--- src/rtl/contador_programa_pkg.sv ---
// contador_programa_pkg
//   Shared definitions for the program-counter / process-context unit:
//   the controle_pc command encodings and the unit's state enum.
package contador_programa_pkg;

  // controle_pc commands issued by the control unit
  localparam logic [2:0] PC_INCR   = 3'b000;
  localparam logic [2:0] PC_SALTO  = 3'b001;
  localparam logic [2:0] PC_DESVIO = 3'b010;
  localparam logic [2:0] PC_PARA   = 3'b011;
  localparam logic [2:0] PC_HD     = 3'b100;
  localparam logic [2:0] PC_TROCA  = 3'b101;

  typedef enum logic [2:0] {
    EXEC,
    SALVA,
    RESTAURA,
    CARREGA_HD,
    PARADO
  } estado_t;

endpackage

--- src/rtl/contador_programa_tabela.sv ---
// tabela_contexto
//   Per-process saved-PC register file: NUM_PROC entries of PC_WIDTH bits,
//   one synchronous write port, one asynchronous read port, all entries
//   cleared by the asynchronous reset.
// Ports:
//   clock, reset      : clock (rising edge) and async active-high reset
//   we, waddr, wdata  : write enable, entry index, value to store
//   raddr, rdata      : combinational read of entry raddr
module tabela_contexto #(
  parameter int PC_WIDTH   = 10,
  parameter int NUM_PROC   = 4,
  parameter int PROC_WIDTH = $clog2(NUM_PROC)
) (
  input  logic                  clock,
  input  logic                  reset,
  input  logic                  we,
  input  logic [PROC_WIDTH-1:0] waddr,
  input  logic [PC_WIDTH-1:0]   wdata,
  input  logic [PROC_WIDTH-1:0] raddr,
  output logic [PC_WIDTH-1:0]   rdata
);

  logic [PC_WIDTH-1:0] mem [NUM_PROC];

  always_ff @(posedge clock or posedge reset) begin
    if (reset) begin
      for (int i = 0; i < NUM_PROC; i++) mem[i] <= '0;
    end else if (we) begin
      mem[waddr] <= wdata;
    end
  end

  assign rdata = mem[raddr];

endmodule

--- src/rtl/contador_programa.sv ---
// contador_programa
//   Program counter and process-context sequencer. Decodes controle_pc each
//   instruction cycle (habilita) and handles increment, jump, branch, halt,
//   HD program load and two-cycle context switches through tabela_contexto.
//   Optional time-slice preemption is compiled in with the macro
//   CONTADOR_PROGRAMA_PREEMPCAO_EN (default build: switches only on 101).
// Ports:
//   clock, reset     : clock (rising edge), async active-high reset
//   habilita         : instruction-cycle strobe
//   controle_pc      : command from the control unit
//   destino          : jump/branch target
//   flag_branch      : branch-taken result from the ULA
//   proc_novo        : target process for an explicit switch
//   hd_pronto        : HD transfer complete
//   pc               : current PC (registered)
//   processo_atual   : running process id
//   ocupado          : stalled (switch or HD load in progress)
//   parado           : halted
module contador_programa
  import contador_programa_pkg::*;
#(
  parameter int PC_WIDTH   = 10,
  parameter int NUM_PROC   = 4,
  parameter int PROC_WIDTH = $clog2(NUM_PROC),
  parameter int QUANTUM    = 16
) (
  input  logic                  clock,
  input  logic                  reset,
  input  logic                  habilita,
  input  logic [2:0]            controle_pc,
  input  logic [PC_WIDTH-1:0]   destino,
  input  logic                  flag_branch,
  input  logic [PROC_WIDTH-1:0] proc_novo,
  input  logic                  hd_pronto,
  output logic [PC_WIDTH-1:0]   pc,
  output logic [PROC_WIDTH-1:0] processo_atual,
  output logic                  ocupado,
  output logic                  parado
);

  if (QUANTUM < 1 || NUM_PROC < 2 || NUM_PROC > 16) begin : g_param_invalido
    $error("contador_programa: invalid QUANTUM or NUM_PROC");
  end

  estado_t               estado;
  logic [PROC_WIDTH-1:0] proc_alvo;
  logic [PC_WIDTH-1:0]   pc_mais_um;
  logic [PC_WIDTH-1:0]   tabela_rd;
  logic                  tabela_we;
  logic                  executa;
  logic                  eh_sequencial;
  logic                  preempta;

  assign pc_mais_um = pc + PC_WIDTH'(1);
  // The saved value is pc+1 so the preempted/switched process resumes after
  // the instruction that triggered the switch.
  assign tabela_we  = (estado == SALVA);
  assign executa    = (estado == EXEC) && habilita;
  // Plain sequential instructions (000, 110, 111) are the only ones a
  // quantum expiry may replace with an automatic switch.
  assign eh_sequencial = !(controle_pc inside {PC_SALTO, PC_DESVIO, PC_PARA,
                                               PC_HD, PC_TROCA});

  tabela_contexto #(
    .PC_WIDTH  (PC_WIDTH),
    .NUM_PROC  (NUM_PROC),
    .PROC_WIDTH(PROC_WIDTH)
  ) u_tabela (
    .clock(clock),
    .reset(reset),
    .we   (tabela_we),
    .waddr(processo_atual),
    .wdata(pc_mais_um),
    .raddr(proc_alvo),
    .rdata(tabela_rd)
  );

`ifdef CONTADOR_PROGRAMA_PREEMPCAO_EN
  localparam int QW = (QUANTUM > 1) ? $clog2(QUANTUM) : 1;

  logic [QW-1:0] quantum_cnt;
  logic          expira;

  assign expira   = (quantum_cnt == QW'(QUANTUM - 1));
  assign preempta = executa && expira && eh_sequencial;

  // The counter saturates at QUANTUM-1 so an expiry that lands on a
  // jump/branch/halt/HD command is deferred to the next executed instruction.
  always_ff @(posedge clock or posedge reset) begin
    if (reset) begin
      quantum_cnt <= '0;
    end else if (estado == RESTAURA) begin
      quantum_cnt <= '0;
    end else if (executa) begin
      if (preempta || controle_pc == PC_TROCA) quantum_cnt <= '0;
      else if (!expira)                        quantum_cnt <= quantum_cnt + QW'(1);
    end
  end
`else
  assign preempta = 1'b0;
`endif

  always_ff @(posedge clock or posedge reset) begin
    if (reset) begin
      pc             <= '0;
      processo_atual <= '0;
      proc_alvo      <= '0;
      estado         <= EXEC;
      ocupado        <= 1'b0;
      parado         <= 1'b0;
    end else begin
      case (estado)
        EXEC: begin
          if (habilita) begin
            if (preempta) begin
              // pc held: SALVA stores pc+1 as the resume point
              proc_alvo <= processo_atual + PROC_WIDTH'(1);
              estado    <= SALVA;
              ocupado   <= 1'b1;
            end else begin
              case (controle_pc)
                PC_SALTO:  pc <= destino;
                PC_DESVIO: pc <= flag_branch ? destino : pc_mais_um;
                PC_PARA: begin
                  estado <= PARADO;
                  parado <= 1'b1;
                end
                PC_HD: begin
                  estado  <= CARREGA_HD;
                  ocupado <= 1'b1;
                end
                PC_TROCA: begin
                  proc_alvo <= proc_novo;
                  estado    <= SALVA;
                  ocupado   <= 1'b1;
                end
                default:   pc <= pc_mais_um;
              endcase
            end
          end
        end
        SALVA: estado <= RESTAURA;
        RESTAURA: begin
          // table write from SALVA is already visible, so a switch to the
          // same process resumes at pc+1
          pc             <= tabela_rd;
          processo_atual <= proc_alvo;
          estado         <= EXEC;
          ocupado        <= 1'b0;
        end
        CARREGA_HD: begin
          if (hd_pronto) begin
            pc      <= '0;
            estado  <= EXEC;
            ocupado <= 1'b0;
          end
        end
        PARADO: ;
        default: estado <= EXEC;
      endcase
    end
  end

endmodule

--- config.mk ---
export PLATFORM = asap7
export DESIGN_NAME = contador_programa
export DESIGN_NICKNAME = d
export VERILOG_FILES = /design/src/rtl/contador_programa_pkg.sv /design/src/rtl/contador_programa_tabela.sv /design/src/rtl/contador_programa.sv
export SDC_FILE = /design/constraint.sdc
export NUM_CORES = 1
export LEC_CHECK = 0
export BUFFER_PORTS_ARGS = -buffer_cell BUFx3_ASAP7_75t_R
export CORE_ASPECT_RATIO = 1.1
export CORE_MARGIN = 2
export CORE_UTILIZATION = 30
export CORNER = TC
export DETAILED_ROUTE_END_ITERATION = 8
export PLACE_DENSITY_LB_ADDON = 0.2
export SYNTH_ARGS = -nofsm -noshare
export SYNTH_HDL_FRONTEND = slang
export SYNTH_SLANG_ARGS = --single-unit
--- constraint.sdc ---
# times in ps, capacitances in fF
create_clock -name clock -period 270 [get_ports clock]
set_clock_uncertainty 10 [all_clocks]
set_input_delay 13.5 -clock clock [delete_from_list [all_inputs] [get_ports clock]]
set_output_delay 13.5 -clock clock [all_outputs]
set_load 0.5 [all_outputs]
Word level (Yosys, flattened, before mapping)
Index checks and enable logic that the tools add are counted.
Word-level totals
  flip-flop bits (word level): 59
  input port bits: 20
  output and inout port bits: 14
  logic and storage cells: 60
Cells by class
  add/subtract/negate cells: 1
  order comparisons: 3
  equal/unequal tests: 14
  muxes and demuxes: 19
  bitwise logic cells: 3
  reductions and logical operators: 10
Operator list (number)
  2-to-1 mux 10 bit: 6
  one-hot mux 10 bit (3 select lines): 2
  bitwise mux 40 bit: 1
  binary-select mux 10 bit (select 2 bit): 1
  demux 10 bit (select 2 bit): 1
  equality test 3 x 2 -> 1 bit, second input constant: 4
  one-hot mux 3 bit (4 select lines): 1
  AND reduction 4 bit: 3
  adder 10 x 1 -> 10 bit, second input constant: 1
  equality test 3 bit, second input constant: 3
  one-hot mux 3 bit (3 select lines): 1
  inequality test 2 bit, second input constant: 4
  equality test 3 x 1 -> 1 bit, second input constant: 2
  >= comparator 3 bit, second input constant: 2
  2-to-1 mux 3 bit: 2
  NOT 2 -> 3 bit: 2
  AND reduction 3 bit: 2
  inequality test 4 x 1 -> 1 bit, second input constant: 1
  logical NOT 3 bit: 1
  less-than comparator 3 x 1 -> 1 bit, second input constant: 1
  2-to-1 mux 1 bit: 3
  one-hot mux 1 bit (3 select lines): 1
  nonzero test 3 bit: 1
  OR reduction 3 bit: 1
  3 further kinds: 3

Logic depth before layout (Yosys ltp)
Gate-level depths: netlist of run 1.
  depth after elaboration: 6
  mapped depth: 7

Cells and area by module
A second synthesis of run 1 with hierarchy kept.
Unflattened totals
  cells, all modules: 386
  area total of the unflattened synthesis: 51.744 sq um
Modules (own cells, without submodules)
  tabela_contexto: times used 1, cells an instance 228, area an instance 31.712 sq um, seq. area each 15.163 sq um
  contador_programa: times used 1, cells an instance 158, area an instance 20.033 sq um, seq. area each 7.203 sq um

Worst setup path after synthesis of run 1
No wires, ideal clock.
  kind: register to register
  start point: reg pc[1]
  end point: reg pc[7]
  setup time: 8.6 ps
  data arrival time: 258.2 ps
  path slack: -6.9 ps
  stages on the path, launching flop included: 6
  path buffers: 0
  path through: DFFASRHQNx1 OR5x1 OR3x1 XNOR2x1 AO21x1 AO221x2
On the way
  longest elaborated chain between the ends: 5
RTL lines
  from (decl): RTL line contador_programa.sv:35  | output logic [PC_WIDTH-1:0] pc,
  from (signal assigned): RTL line contador_programa.sv:122  | PC_SALTO: pc <= destino;
  from (signal assigned): RTL line contador_programa.sv:123  | PC_DESVIO: pc <= flag_branch ? destino : pc_mais_um;
  from (signal assigned): RTL line contador_programa.sv:137  | default: pc <= pc_mais_um;
  adder 10 x 1 -> 10 bit (*): RTL line contador_programa.sv:54  | assign pc_mais_um = pc + PC_WIDTH'(1);
  2-to-1 mux 10 bit: RTL line contador_programa.sv:123
  one-hot mux 10 bit (3 select lines) (*): RTL line contador_programa.sv:121  | case (controle_pc)
  2-to-1 mux 10 bit (*): RTL line contador_programa.sv:114  | if (habilita) begin
  one-hot mux 10 bit (3 select lines) (*): RTL line contador_programa.sv:112  | case (estado)
Every way passes the cells marked *; elsewhere a longest branch is shown, timed or not. The select of a mux whose other input is x is not followed.
A chain may end at the register's enable or synchronous reset.

Worst setup path after layout of run 1
  start point: reg pc[0]
  end point: reg pc[7]
The elaborated chain is that of the path after synthesis.

==> results.toml, run 1 <==
[run_status]
run_status = "finished, violations left"
violations = "negative setup slack"

[synthesis]
syn_area_um2 = 50.6
yosysTopAreaCellShare_pct = 44.2
synth_xor_area_share_pct = 1.93
synth_fa_ha_area_share_pct = 0
synth_comb_area_leader = "compound AO/OA/AOI/OAI gates"
yosysTopAreaCell = "DFFASRHQNx1"
syn_avg_cell_area_um2 = 0.137
ys_warn_count = 1
ys_seq_area_share_pct = 44.2
yosysUniqueCellTypes = 32
synth-compound-area-share_pct = 27.0
synthSimpleGateAreaFrac_pct = 19.7
yosys-top-cells-area = "DFFASRHQNx1, OA21x2, NAND2x1"
ys_ff_latch = 59
syn_inst = 369

[power]
peakVddDrop_mv = 4.60
p_per_area_nw_per_um2 = 27300
swShare_pct = 35.9
seqPwrFrac_pct = 31.3
internal-power_mw = 1.15
switching_power_mw = 0.647
pwr-share-clk_pct = 11.9
p_comb_share_pct = 56.9
p_leak_nw = 47.6
finalPower_mw = 1.80

[timing]
rsz0062_at_grt = "true"
slew_violations = 0
period_share_pct = 102
finalSetupViolations = 4
timing.fmax_mhz = 3630
relSlewSlack_pct = 57.6
holdWs_ps = 5.65
tightest_slew_ps = 136
fin_crit_ps = 276
setup_ws_ps = -5.57
hold_viol = 0

[clocking]
htree_num_levels = 3
tritoncts = "done"
numCtsBuffers = 9
clock-sinks = 59
clk_latency_ps = 64
clock_path_buffers = 2
cts_root_buffer = "BUFx4"
path_clk_slew_ps = 23

[route]
avgRoutedWirePerCell_um = 2.07
drt_iter0_drc = 100
drt-total-wl_um = 1300
routed_via_density = 6.45
antenna_left = 0
drt_pass1_iterations = 4
vias = 4040
drc = 0

[layout]
nets = 543
utilization_pct = 40.6
num-fill-cells = 857
seqCellArea_um2 = 22.4
layout-drive-gt1-share_pct = 44.9
syn_to_final_growth_pct = 30.5
multiInputGateArea_um2 = 24.9
diodes = 0
design_area_um2 = 66.1

[worst_setup_path]
crit_start = "pc[0]"
reg2reg_depth = 5
timing.rr.start = "pc[0]"
arrival_ps = 323
cp.required_ps = 317
end_kind = "flip-flop"
critPathKind = "reg2reg"
ff2ff_setup_slack_ps = -6
r2r_end = "pc[7]"
path_max_fanout = 5
crit_path_end = "pc[7]"
critPathLaunchType = "flip-flop"

[floorplan]
coreArea_um2 = 163
initial_core_util_pct = 31.1
dieArea_um2 = 289
io_pins = 34
die_w_um = 16.4
rows = 49
dieHeight_um = 17.6

[job]
drv_cap = 0

[placed_design]
dp_slack_ps = -1.88
dp_hpwl_um = 937
port_buffers = 33
gp_congestion = 0.558
postPlaceCellArea_um2 = 60.9

[global_routing]
grtUsageTotal_pct = 5.50
grt_start_max_net_pins = 32
grt_pass1_vias = 3629
grt_overflow = 0
grt_pass1_wl_um = 1950

[min_path]
hold_path_class = "in2reg"
per-layer routing:
layer | wire length (µm) | up-vias | GRT usage (%)
M7 | 0 | - | 0
M6 | 0 | 0 | 0
M5 | 59 | 0 | 1.81
M4 | 97 | 43 | 2.10
M3 | 656 | 203 | 11.3
M2 | 483 | 2281 | 11.5
M1 | - | 1513 | -
cell usage in the layout (no fill, tap or decap), types with 4 or more instances in the layout:
master       netlist  final
DFFASRHQNx1       59     59
BUFx6f             0      6
OAI21x1            5      5
TIEHIx1            1     59
BUFx2             17     28
BUFx4              0      9
OA22x2             5      5
XNOR2x2            4      4
AND2x2            11     11
NAND2x2            0      4
INVx1             46     45
OR3x1             12     12
AND4x1             6      6
OA211x2           24     24
AND3x1            11     10
NAND2x1           56     52
NOR2x1             4      4
OR4x1              4      4
BUFx3              4     70
OA21x2            60     60
AO21x1            21     21
registers in the layout (all words and copies together) (netlist names):
name / flops
processo_atual: 2
ocupado: 1
parado: 1
u_tabela.mem: 40
estado: 3
pc: 10
proc_alvo: 2
logic make-up (layout without fill, tap and decap cells):
logic type / count (synthesis) / after routing
DFF: 59 / 59
other: 1 / 59
AOI/OAI and AO/OA: 126 / 126
buffers and inverters: 67 / 168
and+or+nand+nor: 110 / 110
xor gates and xnor gates: 6 / 6
critical path, cell delays in order (launching register included):
cell         delay (ps)
DFFASRHQNx1          76
OR5x1                56
OR3x1                43
XNOR2x1              27
AO21x1               24
AO221x2              33
final cells by class:
class	instances	share of cell area, %
Clock buffer	13	2.49
Multi-Input combinational cell	242	37.6
Clock inverter	3	0.331
Sequential cell	59	33.9
Tie cell	59	3.91
Timing Repair Buffer	106	14.4
Inverter	46	3.07
Tap cell	98	4.33
power by group through the flow:
stage                     Clock (mW)  Combinational (mW)  Sequential, mW
final                          0.214                1.02           0.563
after global routing           0.228                1.07           0.571
after global placement             0               0.960           0.566
after floorplan                    0               0.738           0.557
after detailed placement           0               0.963           0.566
after CTS                      0.218               0.984           0.559
what timing repair did:
action | in CTS | in global routing
gates resized for setup | 0 | 11
hold buffers | 28 | 0
endpoints found under the setup margin | 6 | 22
hold endpoints to repair | 39 | 0
gates cloned | 0 | 2
pin swaps | 5 | 8
setup buffers | 2 | 4
metrics by stage:
step / TNS (ps) / instances
CTS: -3.80 / 620
floorplan: -4.53 / 427
global placement: -0.0866 / 574
finish: -11.2 / 626
detailed placement: -1.88 / 574
global route: -74.1 / 626
worst min path at each step:
stage / endpoint / slack, ps / cells after the start / from
finish: pc[1] / 6 / 4 / destino[1]
global route: pc[1] / 2 / 4 / destino[1]
CTS: pc[1] / 4 / 4 / destino[1]
global placement: estado[0] / 31 / 3 / hd_pronto
detailed placement: estado[0] / 31 / 3 / hd_pronto
floorplan: estado[0] / 13 / 2 / hd_pronto
Yosys cell counts:
cell type / number
DFFASRHQNx1: 59
BUFx2: 17
OR4x1: 4
NAND2x1: 56
XNOR2x1: 1
OR2x2: 1
TIEHIx1: 1
AND4x2: 1
NOR2x1: 4
OR5x1: 3
XNOR2x2: 4
AO32x1: 2
BUFx3: 4
AND3x1: 11
AO22x1: 1
OAI21x1: 5
AO31x2: 1
AO221x2: 1
OA21x2: 60
INVx1: 46
AOI211x1: 1
AOI21x1: 2
NOR3x1: 1
OA211x2: 24
AND2x2: 11
OR3x1: 12
OA22x2: 5
AO221x1: 2
AND4x1: 6
AO21x1: 21
XOR2x2: 1
AOI22x1: 1
Power figures use the tool's default switching activity.
==> inputs of run 2 (changes only) <==
CAP_MARGIN = 20   (was default)
PLACE_DENSITY_LB_ADDON = default   (was 0.2)
clock period = 235 ps   (was 270 ps; I/O delays follow)
==> run 2 against run 1 <==
Compared with the run above: the flow still finishes with violations (negative setup slack); global-route usage rose by 0.22 points; worst hold slack worse by 2.9 ps; first-iteration DRC count fell by 26%; die area unchanged; core utilization is 2.6 points higher; sequential power rose by 14%; critical path depth unchanged; cell area up 6.4%; critical path type unchanged; largest cell class unchanged.
==> results.toml, run 2 (synthesis results as in run 1) <==
[run_status]
run_status = "finished, violations left"
violations = "negative setup slack"

[worst_setup_path]
end_kind = "flip-flop"
critPathLaunchType = "flip-flop"
crit_start = "pc[3]"
cp.required_ps = 270
timing.rr.start = "pc[3]"
path_max_fanout = 4
arrival_ps = 304
critPathKind = "reg2reg"

[timing]
fin_crit_ps = 270
timing.fmax_mhz = 3710
relSlewSlack_pct = 68.8
hold_viol = 0
tns_ps = -985
rsz0062_at_grt = "true"
period_share_pct = 115
setup_ws_ps = -34.7
finalSetupViolations = 51
slew_violations = 0
holdWs_ps = 2.73
tightest_slew_ps = 99.8

[clocking]
tritoncts = "done"
htree_num_levels = 3
clk_latency_ps = 62
path_clk_slew_ps = 20
cts_root_buffer = "BUFx4"
numCtsBuffers = 9
clock_path_buffers = 2
clock-sinks = 59

[placed_design]
port_buffers = 33
gp_congestion = 0.560
placed_cells = 592
postPlaceCellArea_um2 = 62.9
dp_hpwl_um = 922
dp_slack_ps = -30.2

[global_routing]
grt_pass1_wl_um = 2050
grt_pass1_vias = 3925
grt_overflow = 0
grtUsageTotal_pct = 5.72
grt_start_max_net_pins = 48

[min_path]
hold_start = "proc_novo[0]"
hold_path_class = "in2reg"

[floorplan]
rows = 49
dieArea_um2 = 289
io_pins = 34
dieHeight_um = 17.6
initial_core_util_pct = 31.1
die_w_um = 16.4
coreArea_um2 = 163

[layout]
diodes = 0
mostFrequentLayoutCells = "BUFx3, OA21x2, DFFASRHQNx1, TIEHIx1, NAND2x1"
syn_to_final_growth_pct = 38.8
nets = 577
layout-drive-gt1-share_pct = 50.5
stdcell_count = 658
largest_registers = "u_tabela.mem (40), pc (10), estado (3)"
num-fill-cells = 805
design_area_um2 = 70.3
largest-register = "u_tabela.mem"
final_common_cell = "BUFx3"
largest_register_ffs = 40
utilization_pct = 43.1

[route]
m4_length_um = 96
routed_via_density = 6.48
drt_iter0_drc = 74
avgRoutedWirePerCell_um = 2.03
vias = 4261
drc = 0
drt-total-wl_um = 1330
route.layer.m2.wl_um = 494
route.m3.wl_um = 671
drt_pass1_iterations = 4
antenna_left = 0

[power]
finalPower_mw = 2.20
peakVddDrop_mv = 5.52
p_leak_nw = 54.4
p_per_area_nw_per_um2 = 31400

[job]
drv_cap = 0
[run 2: report_power, final]
group | internal, mW | leakage [nW] | switching [mW]
Sequential | 0.528 | 10.9 | 0.114
Clock | 0.114 | 1.93 | 0.107
Combinational | 0.778 | 41.6 | 0.564
Total | 1.42 | 54.4 | 0.785
[run 2: cell type report]
cell class,count,area [µm²],share of cell area [%]
clock buffers,13,1.47,2.10
clock inverters,1,0.0875,0.124
inverters,46,2.08,2.97
multi-input cells,244,25.8,36.7
flip-flops and latches,59,22.4,31.8
well taps,98,2.86,4.07
tie cells,59,2.58,3.67
repair buffers,138,13.0,18.5
[run 2: worst paths after layout]
kind | end | slack [ps] | cells after the start
max in group asynchronous | u_tabela.mem[5] | 161 | 6
min in group asynchronous | u_tabela.mem[3] | 14 | 6
worst max register to register | u_tabela.mem[17] | -35 | 5
worst min register to register | ocupado | 49 | 1
worst max-delay path | u_tabela.mem[17] | -35 | 5
worst min-delay path | proc_alvo[0] | 3 | 6
[run 2: metal layers]
| metal | up-vias | global-route usage [%] | part of all wire, % |
|---|---|---|---|
| M1 | 1581 | - | - |
| M4 | 46 | 1.06 | 7.2 |
| M7 | - | 0 | 0 |
| M6 | 0 | 0 | 0 |
| M2 | 2401 | 12.7 | 37 |
| M3 | 233 | 11.7 | 50 |
| M5 | 0 | 2.42 | 5.3 |
[run 2: repair_timing]
action	4_1_cts	5_1_grt
endpoints found under the hold margin	57	0
setup buffers	14	8
gates resized for setup	23	13
gates cloned	6	0
hold buffers	25	0
pin swaps	20	16
setup endpoints to repair	56	55
[run 2: worst max-delay path, stage by stage, from the launching register on]
cell,delay (ps)
DFFASRHQNx1,69
OR5x1,60
OR3x1,42
XNOR2x1,21
BUFx3,26
OA21x2,24
==> inputs of run 3 (changes only) <==
SKIP_CTS_REPAIR_TIMING = 1   (was default)
==> run 3 against run 2 <==
Compared with the run above: the flow still finishes with violations (negative setup slack); sequential cell count stayed put; die area stayed put; largest cell class unchanged; critical path type unchanged; clock power hardly changed; wire length is 3.8% lower.
==> results.toml, run 3 (synthesis results as in run 1) <==
[layout]
diodes = 0
largest-register = "u_tabela.mem"
mostFrequentLayoutCells = "BUFx3, OA21x2, DFFASRHQNx1, TIEHIx1, NAND2x1"
final_common_cell = "BUFx3"
nets = 567
largest_registers = "u_tabela.mem (40), pc (10), estado (3)"
largest_register_ffs = 40
layout-drive-gt1-share_pct = 48.7
syn_to_final_growth_pct = 36.2
num-fill-cells = 812

[floorplan]
coreArea_um2 = 163
rows = 49
dieHeight_um = 17.6
io_pins = 34
dieArea_um2 = 289
initial_core_util_pct = 31.1
die_w_um = 16.4

[clocking]
tritoncts = "done"
htree_num_levels = 3
clock-sinks = 59
clock_path_buffers = 2
path_clk_slew_ps = 20
numCtsBuffers = 9
clk_latency_ps = 62
cts_root_buffer = "BUFx4"

[min_path]
hold_path_class = "in2reg"

[route]
drt-total-wl_um = 1280
route.m3.wl_um = 651
m4_length_um = 86
route.layer.m2.wl_um = 473
drt_pass1_iterations = 4
drc = 0
drt_iter0_drc = 95
antenna_left = 0
top_layer = "M5"
avgRoutedWirePerCell_um = 1.98
vias = 4192
routed_via_density = 6.47

[timing]
slew_violations = 0
holdWs_ps = 3.32
hold_viol = 0
fin_crit_ps = 269
tightest_slew_ps = 97.9
finalSetupViolations = 52
relSlewSlack_pct = 69.4
timing.fmax_mhz = 3720
setup_ws_ps = -34.1
rsz0062_at_grt = "true"
period_share_pct = 115

[global_routing]
grt_start_max_net_pins = 48
grt_pass1_wl_um = 1880
grtUsageTotal_pct = 5.22
grt_pass1_vias = 3637
grt_overflow = 0

[placed_design]
dp_slack_ps = -30.2
port_buffers = 33
gp_congestion = 0.560
dp_hpwl_um = 922

[worst_setup_path]
critPathLaunchType = "flip-flop"
arrival_ps = 303
end_kind = "flip-flop"
path_max_fanout = 4
cp.required_ps = 269
critPathKind = "reg2reg"

[run_status]
run_status = "finished, violations left"
violations = "negative setup slack"

[power]
p_per_area_nw_per_um2 = 31200
peakVddDrop_mv = 5.75
p_leak_nw = 52.5

[job]
drv_cap = 0
-- run 3: cell count changes in the layout (fill, tap and decap cells not counted), sizes merged --
cell  delta
BUF     -10
-- run 3: final timing paths --
path	startpoint	endpoint	slack [ps]	depth (start not counted)
worst max-delay path	pc[0]	pc[6]	-34	6
worst min-delay path	proc_novo[0]	proc_alvo[0]	3	6
worst max register to register	pc[0]	pc[6]	-34	6
worst min register to register	ocupado	ocupado	48	1
max in group asynchronous	reset	u_tabela.mem[5]	161	6
min in group asynchronous	reset	pc[1]	13	6
-- run 3: layout make-up --
| cell class | instances | area, µm² | share of cell area, % |
|---|---|---|---|
| clock inverter | 1 | 0.0875 | 0.127 |
| multi-input combinational | 244 | 25.4 | 36.8 |
| tie | 59 | 2.58 | 3.74 |
| inverter | 46 | 2.07 | 3.00 |
| tap | 98 | 2.86 | 4.14 |
| timing repair buffer | 128 | 12.1 | 17.6 |
| clock buffer | 13 | 1.47 | 2.14 |
| sequential | 59 | 22.4 | 32.4 |
-- run 3: power by group --
group	internal (mW)	switching (mW)
clock	0.114	0.107
combinational	0.744	0.545
sequential	0.528	0.113
total	1.39	0.765
-- run 3: critical path, cell delays in order, from the launching register on --
cell and delay, ps:
DFFASRHQNx1 70, OR5x1 57, BUFx3 25, OAI21x1 14, AND4x2 34, OA21x2 22
OA22x2 21
-- run 3: metal layers --
metal  vias to the layer above  global-route usage, %
M7                           -                      0
M6                           0                      0
M5                           0                   2.22
M4                          42                   1.07
M3                         209                   10.7
M2                        2380                   11.4
M1                        1561                      -
-- run 3: metrics by stage --
step | instances | setup TNS [ps] | utilization [%] | power, mW | area, µm²
floorplan | 427 | -297 | - | 1.51 | 53.9
global placement | 592 | -1039 | 38.6 | 1.82 | 62.9
detailed placement | 592 | -1172 | 38.6 | 1.83 | 62.9
CTS | 606 | -1370 | 39.6 | 2.05 | 64.4
global route | 648 | -1577 | 42.3 | 2.23 | 69.0
finish | 648 | -1291 | 42.3 | 2.15 | 69.0
